<file path="src/rtl/mem16_arbiter.sv">
// 16x4 register memory shared by two round-robin ports,
// with a background greatest-value scan engine.
module mem16_arbiter #(
  parameter int DEPTH = 16,
  parameter int WIDTH = 4
) (
  input  logic             clk,
  input  logic             rst,
  input  logic             req0,
  input  logic             req1,
  input  logic             we0,
  input  logic             we1,
  input  logic [3:0]       adrs0,
  input  logic [3:0]       adrs1,
  input  logic [WIDTH-1:0] din0,
  input  logic [WIDTH-1:0] din1,
  output logic             gnt0,
  output logic             gnt1,
  output logic [WIDTH-1:0] dout,
  output logic             dvalid,
  output logic             dsrc,
  input  logic             scan_start,
  output logic             scan_busy,
  output logic             scan_done,
  output logic [WIDTH-1:0] grtst,
  output logic [3:0]       grtst_adrs
);

  // {addr15 .. addr0}
  localparam logic [63:0] INIT = {
    4'd0, 4'd1, 4'd15, 4'd2,
    4'd14, 4'd9, 4'd7, 4'd1,
    4'd0, 4'd5, 4'd12, 4'd8,
    4'd7, 4'd9, 4'd3, 4'd1
  };

  typedef enum logic {
    IDLE,
    SCAN
  } scan_st_t;

  logic [WIDTH-1:0] mem [DEPTH];
  logic             last;
  scan_st_t         state;
  logic [3:0]       idx;
  logic [WIDTH-1:0] run_max;
  logic [3:0]       run_adrs;
  logic [WIDTH-1:0] cur;
  logic             ge;
  logic             step;

  // last=1 means port 1 won most recently
  assign gnt0 = req0 & (~req1 | last);
  assign gnt1 = req1 & (~req0 | ~last);

  assign cur  = mem[idx];
  assign ge   = (cur >= run_max);
  assign step = (state == SCAN) & ~gnt0 & ~gnt1;

  // port accesses: memory writes, registered reads, rr pointer
  always_ff @(posedge clk or posedge rst) begin
    if (rst) begin
      for (int i = 0; i < DEPTH; i++)
        mem[i] <= WIDTH'(INIT[i*4 +: 4]);
      last   <= 1'b1;
      dout   <= '0;
      dvalid <= 1'b0;
      dsrc   <= 1'b0;
    end else begin
      dvalid <= 1'b0;
      if (gnt0) begin
        last <= 1'b0;
        if (we0) begin
          mem[adrs0] <= din0;
        end else begin
          dout   <= mem[adrs0];
          dvalid <= 1'b1;
          dsrc   <= 1'b0;
        end
      end else if (gnt1) begin
        last <= 1'b1;
        if (we1) begin
          mem[adrs1] <= din1;
        end else begin
          dout   <= mem[adrs1];
          dvalid <= 1'b1;
          dsrc   <= 1'b1;
        end
      end
    end
  end

  // scan FSM: one step per cycle with no port grant
  always_ff @(posedge clk or posedge rst) begin
    if (rst) begin
      state      <= IDLE;
      idx        <= '0;
      run_max    <= '0;
      run_adrs   <= '0;
      scan_busy  <= 1'b0;
      scan_done  <= 1'b0;
      grtst      <= '0;
      grtst_adrs <= '0;
    end else begin
      scan_done <= 1'b0;
      unique case (state)
        IDLE: begin
          if (scan_start) begin
            state     <= SCAN;
            idx       <= '0;
            run_max   <= '0;
            run_adrs  <= '0;
            scan_busy <= 1'b1;
          end
        end
        SCAN: begin
          if (step) begin
            if (idx == 4'd15) begin
              grtst      <= ge ? cur : run_max;
              grtst_adrs <= ge ? idx : run_adrs;
              scan_done  <= 1'b1;
              scan_busy  <= 1'b0;
              state      <= IDLE;
            end else begin
              if (ge) begin
                run_max  <= cur;
                run_adrs <= idx;
              end
              idx <= idx + 4'd1;
            end
          end
        end
        default: state <= IDLE;
      endcase
    end
  end

endmodule
</file>
<file path="config.mk">
export PLATFORM = ihp-sg13g2
export DESIGN_NAME = mem16_arbiter
export DESIGN_NICKNAME = d
export VERILOG_FILES = /design/src/rtl/mem16_arbiter.sv
export SDC_FILE = /design/constraint.sdc
export NUM_CORES = 1
export LEC_CHECK = 0
export BUFFER_PORTS_ARGS = -buffer_cell sg13g2_buf_2
export CORE_ASPECT_RATIO = 0.9
export CORE_MARGIN = 20
export CORE_UTILIZATION = 50
export DETAILED_ROUTE_END_ITERATION = 12
export HOLD_SLACK_MARGIN = 0.12
export PLACE_DENSITY = 0.71
export SYNTH_ARGS = -nofsm -noshare
export SYNTH_HDL_FRONTEND = slang
export SYNTH_SLANG_ARGS = --single-unit
</file>
<file path="constraint.sdc">
create_clock -name clk -period 2.5 [get_ports clk]
set_clock_uncertainty 0.2 [all_clocks]
set_input_delay 0.5 -clock clk [delete_from_list [all_inputs] [get_ports clk]]
set_output_delay 0.5 -clock clk [all_outputs]
set_load 0.1 [all_outputs]
</file>
==> impl_metrics.ini, run 1 <==
[sta]
tns_ps = 0
period_share = 0.899
finalCriticalPeriod_ps = 2250
worst_pin_slew_ps = 438
rsz0062_at_grt = false
finalSetupViolations = 0
slew_viol_final = 0
final_hold_viol_count = 0
maxSlewHeadroom = 0.825
fmax_ghz = 0.445
drv_fanout = 1

[place]
hpwl_um = 21000
placed_area_mm2 = 0.0117
io_buffers = 40
dp_cells = 704
gp_congestion = 0.550

[clock_network]
clock-sinks = 94
cts_tree = done
cts_made_buffers = 17
cts_setup_buffers = 0
cts_max_path_buffers = 2
insertion_delay_ps = 300
ctsRootBufferMaster = buf_8
postCtsHoldBufs = 4
cts_resized = 0
cts_max_level = 4
clk_pin_slew_ps = 30

[global_route]
grt_pass1_wl_um = 40300
grt_max_degree = 17
grt_overflow = 0
grtUsageTotal = 0.0966
grt_pass1_vias = 5647
antenna_found_initial = 0

[yosys]
syn-num-nets = 689
syn_area_per_cell_um2 = 17.3
synth_seq_cells = 94
synthesis.area_mm2 = 0.0115
synth_cell_type_count = 31
ys.flop_type = dfrbpq_1
synthCells = 666
seq_area_frac_synth = 0.400
yosys_warnings = 1

[floorplanning]
dieArea_mm2 = 0.0368
rows = 37
chipWidth_um = 200
ioPinCount = 41
n_tap_cell = 0
initial_utilization = 0.517
die_h_um = 184
core_mm2 = 0.0223

[min_path]
hp-class = reg2reg
hold_depth = 2

[layout]
final_util = 0.562
stdcell_area_mm2 = 0.0125
final_cell_mix = dfrbpq_1 (94), buf_1 (68), inv_1 (49), mux4_1 (49), buf_2 (48)
final_net_count = 750
antennaDiodeCount = 0
drive_gt1_frac = 0.0963
fill_cells = 1165
final_common_cell = dfrbpq_1
finalNonFillerCells = 727
syn_to_final_growth_pct = 8.78

[setup_path]
r2r_cells = 12
path_max_fanout = 8
r2r_slack_ps = 260
crit_start = req0
crit_path_end = gnt0
critPathKind = in2out
timing.rr.start = idx[2]
worstPathArrival_ps = 1550
regToRegEndpoint = grtst_adrs[1]
worstSetupStartpointType = input pin
end_kind = primary output
critPathRequiredTime_ps = 1800

[job]
maxCapViolations = 0

[power_and_ir_drop]
p_leak_nw = 691
ir_drop_v = 0.0116
power_per_cell_area_mw_per_mm2 = 497
finalPower_w = 0.00623

[routing]
postRouteWirelength_um = 26400
detail-route-antenna-nets = 0
first_pass_iters = 7
routed-via-count = 5689
dr.first_iter.drc_count = 462
drc = 0
vias_per_cell = 7.83
avgRoutedWirePerCell_um = 36.3

[status]
failed_checks = fanout limit
status = finished with violations
-- power breakdown --
group	internal, W	total, W	switching, W
combinational	0.000871	0.00200	0.00113
clock	0.000960	0.00142	0.000463
sequential	0.00256	0.00280	0.000240
total	0.00439	0.00623	0.00184
-- worst max-delay path: stages --
cell and delay (ps):
buf_2 70, inv_1 30, a21oi_1 280, buf_1 250, buf_1 170, buf_2 250
-- stage by stage --
step | hold slack, ps | worst slack [ps]
global placement | 91.0 | 271
floorplan | 79.4 | 451
CTS | 120 | 266
detailed placement | 95.7 | 258
global route | 130 | 41.4
finish | 115 | 254
-- worst min-delay path by stage --
stage                             start            end  slack [ps]
after floorplan                 mem[41]        mem[41]          80
after global placement          dout[3]        dout[3]          90
after detailed placement       grtst[3]       grtst[3]         100
after CTS                 grtst_adrs[0]  grtst_adrs[0]         120
after global routing      grtst_adrs[0]  grtst_adrs[0]         130
final                     grtst_adrs[2]  grtst_adrs[2]         120
-- cells in the mapped netlist (11+ instances only) --
cell type,number,share of area
a21o_1,29,0.032
a21oi_1,44,0.035
a221oi_1,37,0.047
a22oi_1,36,0.034
and2_1,20,0.016
buf_1,60,0.038
dfrbpq_1,94,0.40
inv_1,48,0.023
mux2_1,17,0.027
mux4_1,49,0.16
nand2_1,44,0.028
nand2b_1,14,0.011
nand3_1,11,0.0087
nor2_1,28,0.018
nor2b_1,21,0.017
nor3_1,16,0.013
o21ai_1,45,0.035
or2_1,19,0.015
-- registers in the layout, indices dropped and copies added (netlist names) --
signal	flops
mem	64
dout	4
grtst	4
grtst_adrs	4
idx	4
run_adrs	4
run_max	4
dsrc	1
dvalid	1
last	1
scan_busy	1
scan_done	1
state	1
-- kinds of logic (layout without fill, tap and decap cells) --
logic type	after synthesis	count (layout)	synth area share
AOI/OAI and AO/OA	191	191	0.183
and+or+nand+nor	187	187	0.139
buffers and inverters	128	189	0.0891
DFF	94	94	0.400
muxes	66	66	0.189
-- layer usage --
metal,wire length [um],track usage
Metal4,1310,0.00290
Metal5,94,0
Metal2,12200,0.223
Metal3,12800,0.166
-- final cells by class --
cell class                 instances  area (um^2)  share of cell area
multi-input combinational        444         5880               0.470
sequential                        94         4600               0.368
timing repair buffer             120          994              0.0794
clock buffer                      17          749              0.0598
inverter                          50          281              0.0225
clock inverter                     2         10.9            0.000869
No activity file was read; power rests on OpenSTA's default activity.
==> inputs of run 2 (changes only) <==
==> config.mk (replaced) <==
export PLATFORM = ihp-sg13g2
export DESIGN_NAME = mem16_arbiter
export DESIGN_NICKNAME = d
export VERILOG_FILES = /design/src/rtl/mem16_arbiter.sv
export SDC_FILE = /design/constraint.sdc
export NUM_CORES = 1
export LEC_CHECK = 0
export CAP_MARGIN = 30
export CORE_ASPECT_RATIO = 0.9
export CORE_MARGIN = 20
export CORE_UTILIZATION = 50
export DETAILED_ROUTE_END_ITERATION = 12
export DONT_BUFFER_PORTS = 1
export HOLD_SLACK_MARGIN = 0.12
export PLACE_DENSITY = 0.68
export SYNTH_ARGS = -nofsm -noshare
export SYNTH_HDL_FRONTEND = slang
export SYNTH_SLANG_ARGS = --single-unit
==> run 2 against run 1 <==
  * The flow still finishes with violations (fanout limit)
  * Sequential power is 11% higher
  * Non-clock buffer count is 63 lower
  * Total power is 2.1% lower
  * Clock power hardly changed
  * Critical path depth is 6 higher
  * Die area stayed put
  * Combinational power is 22% lower
  * Worst setup slack worse by 47 ps
  * Clock-buffer cell count stayed put
  * Sequential share of layout area is 1.7 points higher
  * Routed wire length is 2.6% lower
  * Hold slack better by 8.6 ps
  * Largest cell class unchanged
==> impl_metrics.ini, run 2 (same netlist as run 1, synthesis figures left out) <==
[setup_path]
worstPathArrival_ps = 2270
end_kind = flop
r2r_slack_ps = 210
critPathKind = reg2reg
worstSetupStartpointType = flop
path_max_fanout = 8
critPathRequiredTime_ps = 2470

[place]
io_buffers = 0
dp_cells = 642
dp_slack_ps = 236
gp_congestion = 0.508
hpwl_um = 19900

[power_and_ir_drop]
p_leak_nw = 717
combPwrFrac = 0.258
ir_drop_v = 0.00362
power.internal_w = 0.00432
pwr-share-seq = 0.509
switching_share = 0.291
finalPower_w = 0.00610
power_per_cell_area_mw_per_mm2 = 509
clockPowerShare = 0.233
power_switching_w = 0.00177

[global_route]
grt_max_degree = 24
grt_pass1_vias = 5308
grtUsageTotal = 0.0945
antenna_found_initial = 0
grt_overflow = 0
grt_pass1_wl_um = 39100

[clock_network]
ctsRootBufferMaster = buf_8
clk_pin_slew_ps = 30
cts_max_level = 4
insertion_delay_ps = 300
cts_max_path_buffers = 2
cts_tree = done
clock-sinks = 94
cts_made_buffers = 17

[floorplanning]
die_h_um = 184
chipWidth_um = 200
rows = 37
initial_utilization = 0.517
dieArea_mm2 = 0.0368
ioPinCount = 41
core_mm2 = 0.0223
n_tap_cell = 0

[layout]
drive_gt1_frac = 0.0377
largest-register = mem
antennaDiodeCount = 0
multi_input_area_mm2 = 0.00588
syn_to_final_growth_pct = 4.02
final_net_count = 687
finalNonFillerCells = 664
largest_reg_flops = 64
fill_cells = 1201
final_cell_mix = dfrbpq_1 (94), buf_1 (51), inv_1 (49), mux4_1 (49), o21ai_1 (45)
ff_latch_area_mm2 = 0.00460
final_common_cell = dfrbpq_1

[sta]
fmax_ghz = 0.436
slew_viol_final = 0
finalSetupViolations = 0
finalCriticalPeriod_ps = 2290
maxSlewHeadroom = 0.816
tns_ps = 0
drv_fanout = 1
rsz0062_at_grt = false
period_share = 0.917
worst_pin_slew_ps = 462
final_hold_viol_count = 0
fin_ws_ps = 206

[status]
status = finished with violations
failed_checks = fanout limit

[routing]
dr.first_iter.drc_count = 468
postRouteWirelength_um = 25700
detail-route-antenna-nets = 0
vias_per_cell = 8.11
first_pass_iters = 5
routed-via-count = 5386
drc = 0
avgRoutedWirePerCell_um = 38.7

[min_path]
hp-class = reg2reg

[job]
maxCapViolations = 0
## run 2: final timing paths
check / start / endpoint / depth (start not counted)
max: idx[2] / grtst_adrs[1] / 12
min: mem[45] / mem[45] / 2
max reg2reg: idx[2] / grtst_adrs[1] / 12
min reg2reg: mem[45] / mem[45] / 2
max in group asynchronous: rst / mem[10] / 3
min in group asynchronous: rst / mem[50] / 1
## run 2: power groups by stage
stage          combinational, W  sequential [W]  clock [W]
2_1_floorplan           0.00144         0.00298          0
3_3_place_gp            0.00150         0.00311          0
3_5_place_dp            0.00155         0.00312          0
4_1_cts                 0.00156         0.00310    0.00144
5_1_grt                 0.00171         0.00314    0.00150
6_report                0.00157         0.00310    0.00142
## run 2: layout make-up
class                      count  area share
multi-input combinational    444       0.491
sequential                    94       0.385
clock buffer                  17      0.0626
timing repair buffer          57      0.0373
inverter                      50      0.0235
clock inverter                 2    0.000909
## run 2: through the flow
stage	hold slack [ps]	util	instance area, um^2
after detailed placement	113	0.501	11200
after CTS	121	0.537	12000
after global placement	103	0.501	11200
after floorplan	79.4	-	11500
after global routing	146	0.537	12000
final	124	0.537	12000
## run 2: metal layers
layer	track usage	wire length, um
Metal3	0.164	12500
Metal5	0.00144	179
Metal2	0.217	11600
Metal4	0.000121	1460
## run 2: critical path: stages (launching register included)
cell and delay [ps]:
dfrbpq_1 250, buf_1 160, buf_1 230, mux2_1 210, nor3_1 90, or3_1 100
o21ai_1 70, a22oi_1 120, nand4_1 140, nand4_1 100, buf_1 170, mux2_1 200
mux2_1 120
## run 2: repair_timing
| action | CTS | global route |
|---|---|---|
| gates resized for setup | 0 | 0 |
| hold endpoints to repair | 2 | 0 |
| hold buffers | 3 | 0 |
| setup buffers | 0 | 0 |
==> inputs of run 3 (changes only) <==
--- a/config.mk
+++ b/config.mk
@@ -11,8 +11,9 @@
 export CORE_UTILIZATION = 50
 export DETAILED_ROUTE_END_ITERATION = 12
 export DONT_BUFFER_PORTS = 1
+export GPL_TIMING_DRIVEN = 0
 export HOLD_SLACK_MARGIN = 0.12
-export PLACE_DENSITY = 0.68
+export PLACE_DENSITY = 0.66
 export SYNTH_ARGS = -nofsm -noshare
 export SYNTH_HDL_FRONTEND = slang
 export SYNTH_SLANG_ARGS = --single-unit
==> constraint.sdc (replaced) <==
create_clock -name clk -period 2.36 [get_ports clk]
set_clock_uncertainty 0.2 [all_clocks]
set_input_delay 0.472 -clock clk [delete_from_list [all_inputs] [get_ports clk]]
set_output_delay 0.472 -clock clk [all_outputs]
set_load 0.1 [all_outputs]
==> run 3 against run 2 <==
  * The run still ends with fanout limit unresolved
  * First-iteration DRC count increased by 10%
  * Combinational power increased by 28%
  * Sequential cell count unchanged
  * Clock power increased by 6%
  * Routed wire length increased by 13%
  * Sequential power increased by 5%
==> impl_metrics.ini, run 3 (same netlist as run 1, synthesis figures left out) <==
[status]
status = finished with violations
failed_checks = fanout limit

[clock_network]
cts_max_path_buffers = 2
clock-sinks = 94
cts_max_level = 4
insertion_delay_ps = 300
cts_tree = done
cts_made_buffers = 17
clk_pin_slew_ps = 30
ctsRootBufferMaster = buf_8

[sta]
hold_slack_ps = 120
maxSlewHeadroom = 0.801
rsz0062_at_grt = false
final_hold_viol_count = 0
period_share = 0.974
finalCriticalPeriod_ps = 2300
fmax_ghz = 0.435
finalSetupViolations = 0
drv_fanout = 1
slew_viol_final = 0
worst_pin_slew_ps = 499

[setup_path]
crit_top_cell = buf_1
path_max_fanout = 8
crit_cells = 9
critPathRequiredTime_ps = 2340
cp_top_family = buffers and inverters
timing.rr.start = last
r2r_cells = 11
critPathBufInv = 5
end_kind = flop
max_stage_delay_ps = 340
path_cells = buf_1 -> buf_2 -> buf_1 -> buf_1 -> buf_1 -> mux4_1 -> mux4_1 -> a22oi_1 -> o21ai_1
critPathKind = in2reg
crit_slowest_cell = buf_1
worstPathArrival_ps = 2280
r2r_slack_ps = 150
worstSetupStartpointType = input pin
crit_start = adrs0[0]

[routing]
postRouteWirelength_um = 29000
metal4_length_um = 2250
avgRoutedWirePerCell_um = 38.9
wl_metal3_um = 13800
first_pass_iters = 5
dr.first_iter.drc_count = 517
drc = 0
vias_per_cell = 7.84
routed-via-count = 5848
detail-route-antenna-nets = 0
wl_metal2_um = 12800

[global_route]
busiest_layer = Metal2
grt_pass1_wl_um = 42900
metal2_usage = 0.244
grt_pass1_vias = 5725
globalRoutemetal3Util = 0.181
antenna_found_initial = 0
grtUsageTotal = 0.106
grt_max_degree = 17
grt_overflow = 0
grtUsagemetal4 = 0.00629

[layout]
antennaDiodeCount = 0
final_net_count = 769
final_cell_mix = buf_1 (107), dfrbpq_1 (94), inv_1 (49), mux4_1 (49), o21ai_1 (45)
largest-register = mem
syn_to_final_growth_pct = 11.1
drive_gt1_frac = 0.0643
final_common_cell = buf_1
largest_reg_flops = 64

[floorplanning]
ioPinCount = 41
n_tap_cell = 0
die_h_um = 184
initial_utilization = 0.517
dieArea_mm2 = 0.0368
rows = 37
core_mm2 = 0.0223
chipWidth_um = 200

[min_path]
hold_depth = 2
hp-class = reg2reg
hold_start = mem[33]

[job]
maxCapViolations = 0

[power_and_ir_drop]
power_per_cell_area_mw_per_mm2 = 530
ir_drop_v = 0.00867
p_leak_nw = 676
finalPower_w = 0.00678

[place]
gp_congestion = 0.513
io_buffers = 0
hpwl_um = 22900
run 3: cell count changes in the layout (fill, tap and decap cells not counted), sizes merged:
cell         before  now
buf              71  149
dlygate4sd3       3    7
run 3: power by group:
part           internal [W]  switching [W]  total [W]
combinational       0.00105       0.000961    0.00201
clock               0.00102       0.000493    0.00151
sequential          0.00271       0.000546    0.00326
total               0.00478        0.00200    0.00678
run 3: path summary, 6_finish.rpt:
path | to
hold / removal | mem[33]
setup reg to reg | mem[23]
min in group asynchronous | mem[31]
setup / recovery | dout[3]
max in group asynchronous | mem[22]
hold reg to reg | mem[33]
run 3: through the flow:
step | cell area [um^2] | setup TNS (ps) | std cells | utilization | setup WS, ps
after floorplan | 11500 | 0 | 666 | - | 339
after global placement | 11500 | -71.5 | 666 | 0.517 | -21.4
after detailed placement | 11900 | -9290 | 717 | 0.533 | -259
after CTS | 12800 | 0 | 743 | 0.573 | 5.56
after global routing | 12800 | 0 | 746 | 0.574 | 3.09
final | 12800 | 0 | 746 | 0.574 | 61.4
run 3: timing repair:
item                       4_1_cts  5_1_grt
pin swaps                        0        4
setup buffers                    0        3
gates cloned                     0        0
hold buffers                     7        0
resized for setup                1        7
setup endpoints to repair        1       49
hold endpoints to repair         6        0
run 3: per-layer routing:
layer | part of all wire | up-vias
Metal5 | 0.0057 | -
Metal2 | 0.44 | 2813
Metal3 | 0.48 | 311
Metal4 | 0.078 | 10
Metal1 | - | 2714
run 3: area by class of cell:
| class | instances | area [um^2] |
|---|---|---|
| fill | 1161 | 9490 |
| clock buffer | 17 | 749 |
| clock inverter | 2 | 10.9 |
| buffer | 78 | 746 |
| timing repair buffer | 61 | 519 |
| sequential | 94 | 4600 |
| inverter | 50 | 281 |
| multi-input combinational | 444 | 5880 |
run 3: worst min-delay path, cell delays in order, from the launching register on:
cell      delay (ps)
dfrbpq_1         200
nand2_1           50
o21ai_1           40
